==> src/rtl/pio_host_loader_if.sv <==
// pio_host_loader_if
//   Bundles the host byte link, the response byte link, the pio configuration
//   port and the loader status signals into one interface.
//
//   Handshake rule for both byte links: a byte moves on a rising clock edge
//   where valid and ready are both high. The sender holds valid and the data
//   stable until that edge. The receiver may raise or drop ready at any time.
//
//   Signals:
//     rx_data/rx_valid/rx_ready : host -> loader command bytes
//     tx_data/tx_valid/tx_ready : loader -> host response bytes
//     action/index/mindex/din   : pio configuration strobe and operands
//     pio_dout                  : pio read data, sampled for pull commands
//     busy/err_count            : loader status
//   Modports:
//     slave  : the loader's view
//     master : the host/pio side (testbench) view
interface pio_host_loader_if;
    logic [7:0]  rx_data;
    logic        rx_valid;
    logic        rx_ready;
    logic [7:0]  tx_data;
    logic        tx_valid;
    logic        tx_ready;
    logic [3:0]  action;
    logic [4:0]  index;
    logic [1:0]  mindex;
    logic [31:0] din;
    logic [31:0] pio_dout;
    logic        busy;
    logic [7:0]  err_count;

    modport slave (
        input  rx_data, rx_valid, tx_ready, pio_dout,
        output rx_ready, tx_data, tx_valid, action, index, mindex, din,
               busy, err_count
    );

    modport master (
        output rx_data, rx_valid, tx_ready, pio_dout,
        input  rx_ready, tx_data, tx_valid, action, index, mindex, din,
               busy, err_count
    );
endinterface

==> src/rtl/pio_host_loader.sv <==
// pio_host_loader
//   Parses framed host byte packets into single-cycle pio configuration
//   strobes. Packet: byte0 = {2'b00, mindex, action}, byte1 = {3'b000, index},
//   then 0..4 payload bytes, little-endian into din. A pull command (action 3)
//   samples pio_dout PULL_LATENCY cycles after its strobe and returns it to
//   the host as four bytes, LSB first.
//
//   Ports:
//     clk       : system clock
//     reset     : asynchronous active-low reset
//     bus       : pio_host_loader_if.slave (byte links, pio port, status)
//     state_dbg : current FSM state encoding
module pio_host_loader #(
    parameter int TIMEOUT      = 100000,
    parameter int PULL_LATENCY = 2
) (
    input  logic             clk,
    input  logic             reset,
    pio_host_loader_if.slave bus,
    output logic [2:0]       state_dbg
);
    localparam int TW = $clog2(TIMEOUT);

    typedef enum logic [2:0] {
        S_IDLE    = 3'd0,
        S_INDEX   = 3'd1,
        S_PAYLOAD = 3'd2,
        S_ISSUE   = 3'd3,
        S_WAIT_RD = 3'd4,
        S_SEND    = 3'd5
    } state_t;

    function automatic logic [2:0] pay_len(input logic [3:0] a);
        case (a)
            4'd1:       return 3'd2;
            4'd4:       return 3'd4;
            4'd5, 4'd6: return 3'd1;
            4'd7:       return 3'd3;
            4'd9:       return 3'd2;
            default:    return 3'd0;
        endcase
    endfunction

    function automatic logic act_ok(input logic [3:0] a);
        return (a >= 4'd1 && a <= 4'd7) || (a == 4'd9);
    endfunction

    state_t      state_q, state_d;
    logic [3:0]  cmd_act_q;
    logic [1:0]  cmd_mi_q;
    logic [4:0]  cmd_idx_q;
    logic [2:0]  len_q;
    logic [1:0]  pos_q;
    logic [31:0] acc_q;
    logic [TW-1:0] tmo_q;
    logic [2:0]  rd_q;
    logic [31:0] resp_q;
    logic [1:0]  tx_cnt_q;
    logic [3:0]  action_q;
    logic [4:0]  index_q;
    logic [1:0]  mindex_q;
    logic [31:0] din_q;
    logic [7:0]  err_q;

    logic        rx_ready_w, tx_valid_w, rx_fire, tx_fire, tmo_hit;
    logic        strobe, err_inc;
    logic [31:0] din_next;

    // rx_ready is gated by reset so the host sees no acceptance while held.
    assign rx_ready_w = reset && (state_q == S_IDLE || state_q == S_INDEX ||
                                  state_q == S_PAYLOAD);
    assign tx_valid_w = (state_q == S_SEND);
    assign rx_fire    = bus.rx_valid && rx_ready_w;
    assign tx_fire    = tx_valid_w && bus.tx_ready;
    assign tmo_hit    = (tmo_q == TW'(TIMEOUT - 1));
    assign din_next   = acc_q | ({24'h0, bus.rx_data} << {pos_q, 3'b000});

    assign bus.rx_ready  = rx_ready_w;
    assign bus.tx_valid  = tx_valid_w;
    assign bus.tx_data   = tx_valid_w ? resp_q[{tx_cnt_q, 3'b000} +: 8] : 8'h00;
    assign bus.action    = action_q;
    assign bus.index     = index_q;
    assign bus.mindex    = mindex_q;
    assign bus.din       = din_q;
    assign bus.busy      = (state_q != S_IDLE);
    assign bus.err_count = err_q;
    assign state_dbg     = state_q;

    always_comb begin
        state_d = state_q;
        strobe  = 1'b0;
        err_inc = 1'b0;
        case (state_q)
            S_IDLE: begin
                if (rx_fire) begin
                    if (bus.rx_data[7:6] == 2'b00 && act_ok(bus.rx_data[3:0]))
                        state_d = S_INDEX;
                    else
                        err_inc = 1'b1;
                end
            end
            S_INDEX: begin
                if (rx_fire) begin
                    if (bus.rx_data[7:5] != 3'b000) begin
                        err_inc = 1'b1;
                        state_d = S_IDLE;
                    end else if (len_q == 3'd0) begin
                        strobe  = 1'b1;
                        state_d = S_ISSUE;
                    end else begin
                        state_d = S_PAYLOAD;
                    end
                end else if (tmo_hit) begin
                    err_inc = 1'b1;
                    state_d = S_IDLE;
                end
            end
            S_PAYLOAD: begin
                if (rx_fire) begin
                    if ({1'b0, pos_q} == len_q - 3'd1) begin
                        strobe  = 1'b1;
                        state_d = S_ISSUE;
                    end
                end else if (tmo_hit) begin
                    err_inc = 1'b1;
                    state_d = S_IDLE;
                end
            end
            S_ISSUE:   state_d = (cmd_act_q == 4'd3) ? S_WAIT_RD : S_IDLE;
            S_WAIT_RD: if (rd_q == 3'(PULL_LATENCY)) state_d = S_SEND;
            S_SEND:    if (tx_fire && tx_cnt_q == 2'd3) state_d = S_IDLE;
            default:   state_d = S_IDLE;
        endcase
    end

    always_ff @(posedge clk or negedge reset) begin
        if (!reset) begin
            state_q   <= S_IDLE;
            cmd_act_q <= 4'd0;
            cmd_mi_q  <= 2'd0;
            cmd_idx_q <= 5'd0;
            len_q     <= 3'd0;
            pos_q     <= 2'd0;
            acc_q     <= 32'd0;
            tmo_q     <= '0;
            rd_q      <= 3'd0;
            resp_q    <= 32'd0;
            tx_cnt_q  <= 2'd0;
            action_q  <= 4'd0;
            index_q   <= 5'd0;
            mindex_q  <= 2'd0;
            din_q     <= 32'd0;
            err_q     <= 8'd0;
        end else begin
            state_q <= state_d;

            if (state_q == S_IDLE && rx_fire) begin
                cmd_act_q <= bus.rx_data[3:0];
                cmd_mi_q  <= bus.rx_data[5:4];
                len_q     <= pay_len(bus.rx_data[3:0]);
                acc_q     <= 32'd0;
                pos_q     <= 2'd0;
            end
            if (state_q == S_INDEX && rx_fire)
                cmd_idx_q <= bus.rx_data[4:0];
            if (state_q == S_PAYLOAD && rx_fire) begin
                acc_q <= din_next;
                pos_q <= pos_q + 2'd1;
            end

            // Idle-gap counter only runs while a packet is partially received.
            if ((state_q == S_INDEX || state_q == S_PAYLOAD) && !rx_fire)
                tmo_q <= tmo_q + TW'(1);
            else
                tmo_q <= '0;

            // Operands are registered with the strobe so they appear in the
            // same cycle and then hold until the next command.
            action_q <= strobe ? cmd_act_q : 4'd0;
            if (strobe) begin
                index_q  <= (state_q == S_INDEX) ? bus.rx_data[4:0] : cmd_idx_q;
                mindex_q <= cmd_mi_q;
                din_q    <= (state_q == S_INDEX) ? 32'd0 : din_next;
            end

            // rd_q counts cycles since the strobe; capture when it reaches
            // PULL_LATENCY.
            if (state_q == S_ISSUE)
                rd_q <= 3'd1;
            else if (state_q == S_WAIT_RD) begin
                if (rd_q == 3'(PULL_LATENCY))
                    resp_q <= bus.pio_dout;
                else
                    rd_q <= rd_q + 3'd1;
            end

            if (state_q == S_ISSUE)
                tx_cnt_q <= 2'd0;
            else if (tx_fire)
                tx_cnt_q <= tx_cnt_q + 2'd1;

            if (err_inc && err_q != 8'hFF)
                err_q <= err_q + 8'd1;
        end
    end
endmodule

==> src/flat_wrapper.sv <==
// flat-port wrapper written by rule: the top's interface ports become plain ports
module pio_host_loader_flat 
#(
    parameter int TIMEOUT      = 100000,
    parameter int PULL_LATENCY = 2
)
  (clk, reset, state_dbg, bus_rx_data, bus_rx_valid, bus_tx_ready, bus_pio_dout, bus_rx_ready, bus_tx_data, bus_tx_valid, bus_action, bus_index, bus_mindex, bus_din, bus_busy, bus_err_count);
  pio_host_loader_if bus_i ();
  input  logic clk;
  input  logic reset;
  output logic [2:0] state_dbg;
  input wire logic [$bits(bus_i.rx_data)-1:0] bus_rx_data;
  input wire logic [$bits(bus_i.rx_valid)-1:0] bus_rx_valid;
  input wire logic [$bits(bus_i.tx_ready)-1:0] bus_tx_ready;
  input wire logic [$bits(bus_i.pio_dout)-1:0] bus_pio_dout;
  output wire logic [$bits(bus_i.rx_ready)-1:0] bus_rx_ready;
  output wire logic [$bits(bus_i.tx_data)-1:0] bus_tx_data;
  output wire logic [$bits(bus_i.tx_valid)-1:0] bus_tx_valid;
  output wire logic [$bits(bus_i.action)-1:0] bus_action;
  output wire logic [$bits(bus_i.index)-1:0] bus_index;
  output wire logic [$bits(bus_i.mindex)-1:0] bus_mindex;
  output wire logic [$bits(bus_i.din)-1:0] bus_din;
  output wire logic [$bits(bus_i.busy)-1:0] bus_busy;
  output wire logic [$bits(bus_i.err_count)-1:0] bus_err_count;
  assign bus_i.rx_data = bus_rx_data;
  assign bus_i.rx_valid = bus_rx_valid;
  assign bus_i.tx_ready = bus_tx_ready;
  assign bus_i.pio_dout = bus_pio_dout;
  assign bus_rx_ready = bus_i.rx_ready;
  assign bus_tx_data = bus_i.tx_data;
  assign bus_tx_valid = bus_i.tx_valid;
  assign bus_action = bus_i.action;
  assign bus_index = bus_i.index;
  assign bus_mindex = bus_i.mindex;
  assign bus_din = bus_i.din;
  assign bus_busy = bus_i.busy;
  assign bus_err_count = bus_i.err_count;
  pio_host_loader #(.TIMEOUT(TIMEOUT), .PULL_LATENCY(PULL_LATENCY)) u_core (.clk(clk), .reset(reset), .bus(bus_i), .state_dbg(state_dbg));
endmodule
==> config.mk <==
export PLATFORM = ihp-sg13g2
export DESIGN_NAME = pio_host_loader_flat
export DESIGN_NICKNAME = d
export VERILOG_FILES = /design/src/rtl/pio_host_loader_if.sv /design/src/rtl/pio_host_loader.sv /design/src/flat_wrapper.sv
export SDC_FILE = /design/constraint.sdc
export NUM_CORES = 1
export LEC_CHECK = 0
export ABC_AREA = 0
export BUFFER_PORTS_ARGS = -buffer_cell sg13g2_buf_4
export CAP_MARGIN = 20
export CORE_UTILIZATION = 40
export DETAILED_ROUTE_END_ITERATION = 12
export PLACE_DENSITY = 0.71
export SETUP_SLACK_MARGIN = 0.1
export SYNTH_ARGS = -nofsm -noshare
export SYNTH_HDL_FRONTEND = slang
export SYNTH_SLANG_ARGS = --single-unit
==> constraint.sdc <==
create_clock -name clk -period 2.5 [get_ports clk]
set_clock_uncertainty 0.05 [all_clocks]
set_input_delay 0.125 -clock clk [delete_from_list [all_inputs] [get_ports clk]]
set_output_delay 0.125 -clock clk [all_outputs]
set_load 0.05 [all_outputs]
==> results of run 1 <==
[worst max-delay path, cell delays in order, from the launching register on]
cell and delay [ns]:
dfrbpq_1 0.22, buf_1 0.17, nor3_2 0.29, a22oi_1 0.34, buf_4 0.17, buf_2 0.11, buf_1 0.13, nor3_1 0.13
a21o_1 0.10
[cell usage in the layout (no fill, tap or decap), drive strengths merged, types with 2 or more instances in the layout]
master,Yosys,layout
nand4,8,8
nor3,41,41
inv,18,22
nor2b,17,17
nand3,10,10
a221oi,4,4
a21o,34,34
dfrbpq,156,156
buf,52,237
nor4,3,3
and3,2,2
mux2,52,52
nand2b,9,9
a22oi,6,6
mux4,8,8
o21ai,20,20
xor2,14,14
nor2,73,73
and2,13,13
xnor2,9,9
and4,5,5
a21oi,72,72
nand2,27,27
dlygate4sd3,0,40
[synth_stat cells]
master      n
or3_1       1
nor2_2      1
or2_1       1
nor4_2      1
inv_1      18
nand2b_1    8
buf_1      25
dfrbpq_1  156
mux2_1     52
buf_4      10
xnor2_1     9
nand2_1    26
nor2b_1    17
buf_8       4
o21ai_1    20
nand2b_2    1
mux4_1      8
a22oi_1     6
nor2_1     72
nand4_1     8
and4_1      5
nor4_1      2
nor3_2     15
a21oi_1    72
nor3_1     26
buf_2      11
buf_16      2
nand2_2     1
and2_1     13
a21o_1     34
and3_1      2
a221oi_1    4
xor2_1     14
nand3b_1    1
nand3_1    10
or4_1       1
[power groups by stage]
stage	clock network, µW	registers, µW	logic [µW]
6_report	2720	4740	2110
5_1_grt	2880	4810	2290
3_3_place_gp	0	4760	2060
3_5_place_dp	0	4770	2070
4_1_cts	2750	4750	2130
2_1_floorplan	0	4940	1220
[area by class of cell]
cell class | count | area, µm²
clock buffer | 49 | 1504
clock inverter | 4 | 21.77
fill | 1697 | 15240
inverter | 18 | 97.98
multi-input combinational | 431 | 4913
sequential | 156 | 7642
timing repair buffer | 228 | 2814
[stage by stage]
stage	std cells	cell area, µm²	setup slack (ns)	util [%]	power [µW]
2_1_floorplan	657	13270	1.053	-	6157
5_1_grt	886	16990	0.5526	52.72	9974
3_5_place_dp	793	14810	0.7000	45.96	6843
4_1_cts	886	16990	0.7061	52.72	9628
6_report	886	16990	0.6725	52.72	9574
3_3_place_gp	793	14810	0.7797	45.96	6816
[per-layer routing]
metal,up-vias,wire length [µm]
Metal5,-,6
Metal4,2,341
Metal1,2863,-
Metal3,61,11430
Metal2,2536,13560
[cell families (layout without fill, tap and decap cells)]
kind of cell,Yosys count,in the layout
flip-flops,156,156
AO/OA/AOI/OAI,136,136
multiplexers,60,60
XOR/XNOR,23,23
buffers and inverters,70,299
AND/OR/NAND/NOR,212,212
[flip-flops by register name, indices dropped and copies added (netlist names)]
name	count
u_core.resp_q	32
u_core.state_dbg	3
u_core.cmd_mi_q	2
u_core.rd_q	3
u_core.cmd_act_q	4
u_core.tmo_q	17
u_core.tx_cnt_q	2
u_core.bus.action	4
u_core.bus.index	5
u_core.len_q	3
u_core.pos_q	2
u_core.bus.err_count	8
u_core.acc_q	32
u_core.bus.mindex	2
u_core.cmd_idx_q	5
u_core.bus.din	32
[how the worst max path moves through the flow]
stage	startpoint	end	slack [ns]	cells past startpoint
after floorplan	u_core.state_dbg[0]$_DFFE_PN0P_	u_core.bus.din[15]$_DFFE_PN0P_	1.05	9
after global placement	u_core.state_dbg[2]$_DFFE_PN0P_	u_core.bus.din[7]$_DFFE_PN0P_	0.78	8
after detailed placement	u_core.state_dbg[2]$_DFFE_PN0P_	u_core.bus.din[12]$_DFFE_PN0P_	0.70	8
after CTS	u_core.state_dbg[2]$_DFFE_PN0P_	u_core.bus.din[12]$_DFFE_PN0P_	0.71	8
after global routing	u_core.state_dbg[2]$_DFFE_PN0P_	u_core.bus.din[14]$_DFFE_PN0P_	0.55	8
final	u_core.state_dbg[2]$_DFFE_PN0P_	u_core.bus.din[12]$_DFFE_PN0P_	0.67	8
[what timing repair did]
action	CTS	global route
endpoints found under the hold margin	51	0
endpoints found under the setup margin	0	0
hold buffers	40	0
==> impl_metrics.sql, run 1 <==
INSERT INTO impl_metrics (metric_group, metric, value, unit) VALUES
('timing', 'timing_max_transition_violations_final', '0', ''),
('outcome', 'violations', 'max-fanout violations', ''),
('place', 'io_buffer_count', '108', ''),
('timing', 'achievable-frequency', '547.2', 'MHz'),
('die', 'starting_density_of_the_core', '41.15', '%'),
('synth', 'synth-seq-area-share', '57.61', '%'),
('place', 'hpwl', '18.73', 'mm'),
('timing', 'normalized_max_slew_margin', '77.92', '%'),
('outcome', 'run_status', 'finished, violations left', ''),
('power_and_ir_drop', 'leakage', '1.094', 'µW'),
('power_and_ir_drop', 'irDropWorstVdd', '7.544', 'mV'),
('global_route', 'gr-usage-metal3', '11.71', '%'),
('hold_path', 'holdCritStartpoint', 'bus_rx_data[7]', ''),
('clocking', 'cts-root-buf', 'buf_8', ''),
('global_route', 'maximum_number_of_pins_on_one_net_before_global_route_repair', '17', ''),
('route', 'drt.antenna.violating_nets', '0', ''),
('synth', 'synth_area_leader_cell', 'dfrbpq_1', ''),
('worst_setup_path', 'crit_fanout', '8', ''),
('clocking', 'tritoncts.num_buffers', '49', ''),
('die', 'tap_cells', '0', ''),
('route', 'number_of_iterations_in_the_first_detailed_routing_pass', '4', ''),
('route', 'viasPerCell', '6.165', ''),
('die', 'core_region_area', '32230', 'µm²'),
('synth', 'synth.distinct_cells', '36', ''),
('global_route', 'first_global_vias', '5934', ''),
('timing', 'fanout_violations', '1', ''),
('hold_path', 'hold_end', 'u_core.acc_q[7]$_DFFE_PN0P_', ''),
('synth', 'post_synth_net_total', '701', ''),
('timing', 'finalWorstPathRequiredPeriod', '1.828', 'ns'),
('global_route', 'first_pass_grt_wire_length', '39.92', 'mm'),
('worst_setup_path', 'worst-endpoint-required', '2.71', 'ns'),
('global_route', 'groute.usage.overall', '7.256', '%'),
('cells_and_area', 'n_antenna_cell', '0', ''),
('worst_setup_path', 'cp-end-kind', 'flop', ''),
('route', 'detail_route.drc_violations', '0', ''),
('synth', 'synth_top_area_share', '57.61', '%'),
('synth', 'synth-compound-area-share', '10.48', '%'),
('die', 'ioPinCount', '109', ''),
('cells_and_area', 'final_layout_size_suffix_gt1_share', '20.32', '%'),
('route', 'drt_iter0_markers', '256', ''),
('synth', 'synth_xor_xnor_area_share', '2.517', '%'),
('global_route', 'grt_metal4_use', '0', '%'),
('power_and_ir_drop', 'cellInternalPower', '7295', 'µW'),
('route', 'drt-total-wl', '25.34', 'mm'),
('worst_setup_path', 'timing.setup.critical_path_class', 'flop to flop', ''),
('die', 'y_dimension_of_the_die', '217.1', 'µm'),
('power_and_ir_drop', 'clkPwrFrac', '28.5', '%'),
('power_and_ir_drop', 'sequentialPowerShare', '49.5', '%'),
('clocking', 'cts.path.max_buffers', '3', ''),
('synth', 'largest_family_of_logic_cells_by_synthesized_area', 'simple AND/OR/NAND/NOR gates', ''),
('synth', 'synth.avg_cell_area', '20.19', 'µm²'),
('route', 'detail_route.wl_per_cell', '28.59', 'µm'),
('clocking', 'clkSinkCount', '156', ''),
('synth', 'synth_simple_gate_area_share', '14.64', '%'),
('power_and_ir_drop', 'sw_frac_of_total', '23.79', '%'),
('cells_and_area', 'num-nets-final', '928', ''),
('timing', 'period_share', '73.10', '%'),
('die', 'placementRows', '47', ''),
('clocking', 'tritoncts_clock_tree', 'done', ''),
('clocking', 'cts-htree-levels', '5', ''),
('global_route', 'use_metal2', '17.97', '%'),
('timing', 'setup_repair_after_global_routing_missed_its_margin', 'false', ''),
('worst_setup_path', 'critical_r2r_capture', 'u_core.bus.din[12]$_DFFE_PN0P_', ''),
('clocking', 'worst_setup_hold_path_clk_slew', '0.03', 'ns'),
('timing', 'final_hold_viol_count', '0', ''),
('route', 'dr_total_vias', '5462', ''),
('worst_setup_path', 'worstPathArrival', '2.03', 'ns'),
('worst_setup_path', 'r2r_cells', '8', ''),
('hold_path', 'worstHoldPathType', 'input port to flop', ''),
('timing', 'fin_tns_setup', '0', 'ns'),
('timing', 'setup_viol', '0', '');
Note: power is estimated with default switching activity, not from simulation.
==> inputs of run 2 (changes only) <==
--- a/config.mk
+++ b/config.mk
@@ -10,7 +10,7 @@
 export CAP_MARGIN = 20
 export CORE_UTILIZATION = 40
 export DETAILED_ROUTE_END_ITERATION = 12
-export PLACE_DENSITY = 0.71
+export PLACE_DENSITY = 0.74
 export SETUP_SLACK_MARGIN = 0.1
 export SYNTH_ARGS = -nofsm -noshare
 export SYNTH_HDL_FRONTEND = slang
==> constraint.sdc (replaced) <==
create_clock -name clk -period 1.5 [get_ports clk]
set_clock_uncertainty 0.05 [all_clocks]
set_input_delay 0.075 -clock clk [delete_from_list [all_inputs] [get_ports clk]]
set_output_delay 0.075 -clock clk [all_outputs]
set_load 0.05 [all_outputs]
==> run 2 against run 1 <==
Net effect: the flow still finishes with violations (max-fanout violations); design area up 2.9%; cell count up 3.8%; register-to-register slack worse by 0.51 ns; sequential power up 66%; setup slack worse by 0.51 ns; clock power up 67%; combinational power up 79%; non-clock buffer count up 34.
==> impl_metrics.sql, run 2 (synthesized netlist as in run 1, its figures left out) <==
INSERT INTO impl_metrics (metric_group, metric, value, unit) VALUES
('global_route', 'maximum_number_of_pins_on_one_net_before_global_route_repair', '17', ''),
('clocking', 'worst_setup_hold_path_clk_slew', '0.03', 'ns'),
('route', 'dr_total_vias', '5579', ''),
('die', 'die-area', '47130', 'µm²'),
('clocking', 'tritoncts_clock_tree', 'done', ''),
('timing', 'fin_tns_setup', '0', 'ns'),
('route', 'drt.antenna.violating_nets', '0', ''),
('worst_setup_path', 'worstPathArrival', '1.21', 'ns'),
('worst_setup_path', 'timing.critical_path.from_type', 'flop', ''),
('worst_setup_path', 'cp-end-kind', 'primary output', ''),
('cells_and_area', 'final_layout_size_suffix_gt1_share', '24.89', '%'),
('die', 'fp.dieW', '217.1', 'µm'),
('timing', 'finalWorstPathRequiredPeriod', '1.339', 'ns'),
('worst_setup_path', 'crit_fanout', '8', ''),
('power_and_ir_drop', 'power.density', '926.3', 'nW/µm²'),
('die', 'tap_cells', '0', ''),
('cells_and_area', 'num-nets-final', '962', ''),
('timing', 'normalized_max_slew_margin', '88.39', '%'),
('route', 'number_of_iterations_in_the_first_detailed_routing_pass', '4', ''),
('timing', 'fanout_violations', '1', ''),
('worst_setup_path', 'timing.setup.critical_path_class', 'flop to primary output', ''),
('clocking', 'cts-root-buf', 'buf_8', ''),
('cells_and_area', 'flow.area_growth_from_synthesis', '31.86', '%'),
('place', 'hpwl', '18.64', 'mm'),
('flow_run', 'drv_cap', '0', ''),
('global_route', 'grt_antenna_before_repair', '0', ''),
('route', 'drt_iter0_markers', '173', ''),
('global_route', 'first_global_vias', '6004', ''),
('die', 'core_region_area', '32230', 'µm²'),
('timing', 'setup_viol', '0', ''),
('place', 'gp_congestion', '0.5159', ''),
('timing', 'setup_repair_after_global_routing_missed_its_margin', 'true', ''),
('clocking', 'tritoncts.num_buffers', '49', ''),
('cells_and_area', 'multi_input_comb_area', '4966', 'µm²'),
('timing', 'worst_tran_pin_value', '0.2910', 'ns'),
('clocking', 'cts-htree-levels', '5', ''),
('route', 'detail_route.drc_violations', '0', ''),
('power_and_ir_drop', 'irDropWorstVdd', '11.73', 'mV'),
('global_route', 'groute.usage.overall', '7.283', '%'),
('route', 'detail_route.wl_per_cell', '28.22', 'µm'),
('die', 'starting_density_of_the_core', '41.15', '%'),
('die', 'ioPinCount', '109', ''),
('timing', 'holdWs', '0.03921', 'ns'),
('place', 'io_buffer_count', '108', ''),
('timing', 'achievable-frequency', '746.6', 'MHz'),
('clocking', 'clock_latency_on_the_worst_skew_pair', '0.37', 'ns'),
('timing', 'final_hold_viol_count', '0', ''),
('timing', 'timing_max_transition_violations_final', '0', ''),
('cells_and_area', 'n_antenna_cell', '0', ''),
('global_route', 'first_pass_grt_wire_length', '40.21', 'mm'),
('cells_and_area', 'ff_latch_area', '7664', 'µm²'),
('outcome', 'run_status', 'finished, violations left', ''),
('route', 'viasPerCell', '6.064', ''),
('clocking', 'clkSinkCount', '156', ''),
('global_route', 'grt_remaining_overflow', '0', ''),
('cells_and_area', 'most_common_cell_after_layout_fill_and_taps_aside', 'dfrbpq_1', ''),
('hold_path', 'worstHoldPathType', 'input port to flop', ''),
('power_and_ir_drop', 'leakage', '1.073', 'µW'),
('worst_setup_path', 'worst-endpoint-required', '1.37', 'ns'),
('cells_and_area', 'fillCellCount', '1670', ''),
('die', 'placementRows', '47', ''),
('timing', 'period_share', '89.30', '%'),
('die', 'y_dimension_of_the_die', '217.1', 'µm'),
('outcome', 'violations', 'max-fanout violations', ''),
('route', 'drt-total-wl', '25.96', 'mm'),
('cells_and_area', 'most-common-layout-cells', 'dfrbpq_1 (144), buf_4 (115), buf_1 (84)', ''),
('clocking', 'cts.path.max_buffers', '3', '');
run 2: changes by cell type in the layout (fill, tap and decap cells not counted), moves of 3 or more:
cell	before	now
buf_2	3	16
dfrbpq_1	156	144
dfrbpq_2	0	12
buf_1	76	84
buf_4	109	115
buf_8	33	39
nor2b_1	17	14
nor2b_2	0	3
nor3_1	26	23
nor3_2	15	18
run 2: path summary, 6_finish.rpt:
check                                                 from                              end  slack (ns)  cells past startpoint
hold / removal                              bus_rx_data[6]      u_core.acc_q[6]$_DFFE_PN0P_        0.04                      4
hold reg to reg                u_core.acc_q[1]$_DFFE_PN0P_      u_core.acc_q[1]$_DFFE_PN0P_        0.23                      2
setup / recovery           u_core.state_dbg[0]$_DFFE_PN0P_                   bus_tx_data[4]        0.16                      7
min in group asynchronous                            reset  u_core.cmd_act_q[2]$_DFFE_PN0P_        0.27                      2
setup reg to reg           u_core.state_dbg[2]$_DFFE_PN0P_    u_core.resp_q[30]$_DFFE_PN0P_        0.16                      7
max in group asynchronous                            reset     u_core.acc_q[18]$_DFFE_PN0P_        0.22                      6
run 2: report_power, final:
| group | switching, µW | internal [µW] | total [µW] |
|---|---|---|---|
| registers | 494 | 7390 | 7890 |
| clock network | 1370 | 3170 | 4540 |
| logic | 1980 | 1790 | 3780 |
run 2: critical path, stage by stage (launching register included):
cell,delay [ns]
dfrbpq_2,0.22
buf_8,0.09
nor2b_2,0.11
nand2_2,0.07
buf_8,0.10
buf_1,0.09
nor2b_2,0.07
buf_8,0.10
run 2: repair_timing:
action | CTS | global route
endpoints found under the hold margin | 60 | 0
hold buffers | 41 | 0
pin swaps | 0 | 13
resized for setup | 11 | 38
setup endpoints to repair | 19 | 93
setup buffers | 1 | 18
run 2: layout make-up:
class | instances | share of cell area, %
Timing Repair Buffer | 262 | 18.50
Sequential cell | 156 | 43.82
Clock inverter | 4 | 0.1245
Clock buffer | 49 | 8.600
Multi-Input combinational cell | 431 | 28.39
Inverter | 18 | 0.5705
run 2: per-stage QoR:
stage          cells  power, µW  utilization [%]  worst slack [ns]  instance area [µm²]
6_report         920      16200            54.26            0.1605                17490
3_5_place_dp     807      11470            46.41           0.08932                14960
3_3_place_gp     807      11400            46.41            0.1233                14960
4_1_cts          902      16140            53.37           0.07786                17200
2_1_floorplan    657      10270                -            0.1273                13270
5_1_grt          920      16840            54.26           0.05389                17490
run 2: metal layers:
layer	GRT usage (%)	routed length (µm)	share of wire, %
Metal4	0	424	1.6
Metal3	12.14	11810	45
Metal5	0	0	0
Metal2	17.52	13730	53
==> inputs of run 3 (changes only) <==
--- a/config.mk
+++ b/config.mk
@@ -9,7 +9,9 @@
 export BUFFER_PORTS_ARGS = -buffer_cell sg13g2_buf_4
 export CAP_MARGIN = 20
 export CORE_UTILIZATION = 40
+export CTS_BUF_LIST = sg13g2_buf_16
 export DETAILED_ROUTE_END_ITERATION = 12
+export HOLD_SLACK_MARGIN = 0.06
 export PLACE_DENSITY = 0.74
 export SETUP_SLACK_MARGIN = 0.1
 export SYNTH_ARGS = -nofsm -noshare
==> run 3 against run 2 <==
Net effect: the run still ends with max-fanout violations unresolved; critical path depth unchanged; die area unchanged; non-clock buffer count rose by 3; design area increased by 4.2%; sequential share of layout area decreased by 1.7 points; total power is 11% higher; clock power is 41% higher; combinational power barely moved; critical path type is now flop to flop; highest routed layer is now Metal5.
==> impl_metrics.sql, run 3 (synthesized netlist as in run 1, its figures left out) <==
INSERT INTO impl_metrics (metric_group, metric, value, unit) VALUES
('outcome', 'run_status', 'finished, violations left', ''),
('outcome', 'violations', 'max-fanout violations', ''),
('die', 'die-area', '47130', 'µm²'),
('power_and_ir_drop', 'p_total', '18030', 'µW'),
('place', 'dpl_cell_area', '14960', 'µm²'),
('cells_and_area', 'final_layout_size_suffix_gt1_share', '25.35', '%'),
('power_and_ir_drop', 'leakage', '1.058', 'µW'),
('hold_path', 'worstHoldPathType', 'input port to flop', ''),
('worst_setup_path', 'timing.setup.critical_path_class', 'flop to flop', ''),
('global_route', 'gr-usage-metal3', '12.11', '%'),
('worst_setup_path', 'r2r_cells', '7', ''),
('clocking', 'tritoncts.num_buffers', '49', ''),
('worst_setup_path', 'critical_r2r_capture', 'u_core.bus.err_count[6]$_DFFE_PN0P_', ''),
('flow_run', 'drv_cap', '0', ''),
('global_route', 'first_pass_grt_wire_length', '40.86', 'mm'),
('die', 'y_dimension_of_the_die', '217.1', 'µm'),
('worst_setup_path', 'timing.critical_path.from_type', 'flop', ''),
('global_route', 'groute.usage.overall', '7.427', '%'),
('route', 'viasPerCell', '6.139', ''),
('worst_setup_path', 'critPathSlowestCell', 'dfrbpq_2', ''),
('clocking', 'cts-htree-levels', '5', ''),
('hold_path', 'hold_end', 'u_core.acc_q[26]$_DFFE_PN0P_', ''),
('timing', 'setup_repair_after_global_routing_missed_its_margin', 'true', ''),
('worst_setup_path', 'worst-path-buf-inv', '1', ''),
('timing', 'final_hold_viol_count', '0', ''),
('cells_and_area', 'num-nets-final', '965', ''),
('place', 'hpwl', '18.64', 'mm'),
('timing', 'fanout_violations', '1', ''),
('timing', 'fin_tns_setup', '0', 'ns'),
('die', 'fp.dieW', '217.1', 'µm'),
('clocking', 'cts.path.max_buffers', '3', ''),
('die', 'placementRows', '47', ''),
('worst_setup_path', 'critical_path.reg2reg.startpoint', 'u_core.tmo_q[9]$_DFF_PN0_', ''),
('worst_setup_path', 'crit_path_cell_trace', 'and2_2 > nand4_1 > nor4_2 > buf_1 > o21ai_1 > a21oi_1 > mux2_1', ''),
('hold_path', 'hold_depth', '4', ''),
('route', 'drt-total-wl', '26.45', 'mm'),
('worst_setup_path', 'cpLargestDelayFamily', 'simple AND/OR/NAND/NOR gates', ''),
('worst_setup_path', 'cp-end-kind', 'flop', ''),
('die', 'core_region_area', '32230', 'µm²'),
('clocking', 'tritoncts_clock_tree', 'done', ''),
('route', 'metal3RoutedLength', '11.98', 'mm'),
('place', 'gp_congestion', '0.5159', ''),
('timing', 'postLayoutSetupSlackWorst', '0.1374', 'ns'),
('timing', 'finalWorstPathRequiredPeriod', '1.363', 'ns'),
('timing', 'achievable-frequency', '733.9', 'MHz'),
('route', 'detail_route.wl_per_cell', '28.66', 'µm'),
('timing', 'normalized_max_slew_margin', '88.59', '%'),
('worst_setup_path', 'worstPathArrival', '1.48', 'ns'),
('timing', 'worst_tran_pin_value', '0.2861', 'ns'),
('global_route', 'grt_antenna_before_repair', '0', ''),
('cells_and_area', 'finalCoreUtilization', '56.55', '%'),
('route', 'drt_iter0_markers', '185', ''),
('global_route', 'top_usage_layer', 'Metal2', ''),
('place', 'io_buffer_count', '108', ''),
('clocking', 'clkSinkCount', '156', ''),
('worst_setup_path', 'crit_fanout', '3', ''),
('clocking', 'clock_latency_on_the_worst_skew_pair', '0.29', 'ns'),
('route', 'number_of_iterations_in_the_first_detailed_routing_pass', '4', ''),
('timing', 'period_share', '90.84', '%'),
('worst_setup_path', 'ff2ff_setup_slack', '0.14', 'ns'),
('route', 'metal4RoutedLength', '592', 'µm'),
('cells_and_area', 'n_antenna_cell', '0', ''),
('cells_and_area', 'post-route-cell-area', '18230', 'µm²'),
('route', 'length_of_routed_wiring_on_metal2', '13.85', 'mm'),
('global_route', 'first_global_vias', '6023', ''),
('global_route', 'grt_remaining_overflow', '0', ''),
('cells_and_area', 'most_common_cell_after_layout_fill_and_taps_aside', 'dfrbpq_1', ''),
('global_route', 'use_metal2', '18.23', '%'),
('clocking', 'worst_setup_hold_path_clk_slew', '0.02', 'ns'),
('route', 'drt.antenna.violating_nets', '0', ''),
('timing', 'timing_max_transition_violations_final', '0', ''),
('timing', 'setup_viol', '0', ''),
('route', 'detail_route.drc_violations', '0', ''),
('global_route', 'grt_metal4_use', '0', '%'),
('worst_setup_path', 'worst-endpoint-required', '1.61', 'ns'),
('route', 'dr_total_vias', '5666', ''),
('power_and_ir_drop', 'power.density', '989.1', 'nW/µm²'),
('die', 'starting_density_of_the_core', '41.15', '%'),
('cells_and_area', 'most-common-layout-cells', 'dfrbpq_1 (140), buf_4 (114), buf_1 (85)', ''),
('place', 'place_ws', '0.08932', 'ns'),
('power_and_ir_drop', 'irDropWorstVdd', '15.61', 'mV'),
('hold_path', 'holdCritStartpoint', 'bus_rx_data[2]', ''),
('cells_and_area', 'flow.area_growth_from_synthesis', '37.42', '%'),
('clocking', 'cts-root-buf', 'buf_16', ''),
('worst_setup_path', 'cp_peak_stage_delay', '0.19', 'ns'),
('global_route', 'maximum_number_of_pins_on_one_net_before_global_route_repair', '17', ''),
('worst_setup_path', 'critPathLaunch', 'u_core.tmo_q[9]$_DFF_PN0_', ''),
('die', 'ioPinCount', '109', ''),
('die', 'tap_cells', '0', '');
-- run 3: changes by cell type in the layout (fill, tap and decap cells not counted), sizes merged --
cell         change
buf              +1
dlygate4sd3      +2
-- run 3: repair_timing --
action,in CTS,in global routing
hold endpoints to repair,55,0
hold buffers,43,0
setup buffers,0,20
endpoints found under the setup margin,16,80
pin swaps,0,15
resized for setup,5,44
-- run 3: metal layers --
layer,part of all wire [%],up-vias
Metal1,-,2946
Metal2,52,2619
Metal3,45,98
Metal4,2.2,3
Metal5,0.095,-
-- run 3: tightest hold or removal path: stages --
cell	delay, ns
buf_4	0.06
buf_1	0.13
a21oi_1	0.09
nor2_1	0.04
-- run 3: layout make-up --
| type | instances | area [µm²] |
|---|---|---|
| inverters | 18 | 97.98 |
| multi-input cells | 431 | 4975 |
| clock inverters | 4 | 21.77 |
| fillers | 1577 | 14010 |
| repair buffers | 265 | 3241 |
| flip-flops and latches | 156 | 7671 |
| clock buffers | 49 | 2223 |
-- run 3: power by group --
group / internal, µW / switching, µW
Sequential: 7400 / 493
Clock: 4730 / 1650
Combinational: 1770 / 1990
Total: 13900 / 4120
-- run 3: how the worst max path moves through the flow --
| stage | end | slack [ns] | cells past startpoint |
|---|---|---|---|
| global placement | u_core.bus.err_count[5]$_DFFE_PN0P_ | 0.12 | 7 |
| detailed placement | u_core.bus.err_count[4]$_DFFE_PN0P_ | 0.09 | 7 |
| finish | u_core.bus.err_count[6]$_DFFE_PN0P_ | 0.14 | 7 |
| floorplan | u_core.bus.err_count[5]$_DFFE_PN0P_ | 0.13 | 7 |
| global route | u_core.bus.din[28]$_DFFE_PN0P_ | 0.05 | 8 |
| CTS | bus_tx_data[4] | 0.09 | 7 |
-- run 3: per-stage QoR --
step                cells  hold WS [ns]
detailed placement    807        0.2202
floorplan             657        0.1220
CTS                   903       0.08400
finish                923       0.09999
global placement      807        0.2201
global route          923        0.1141
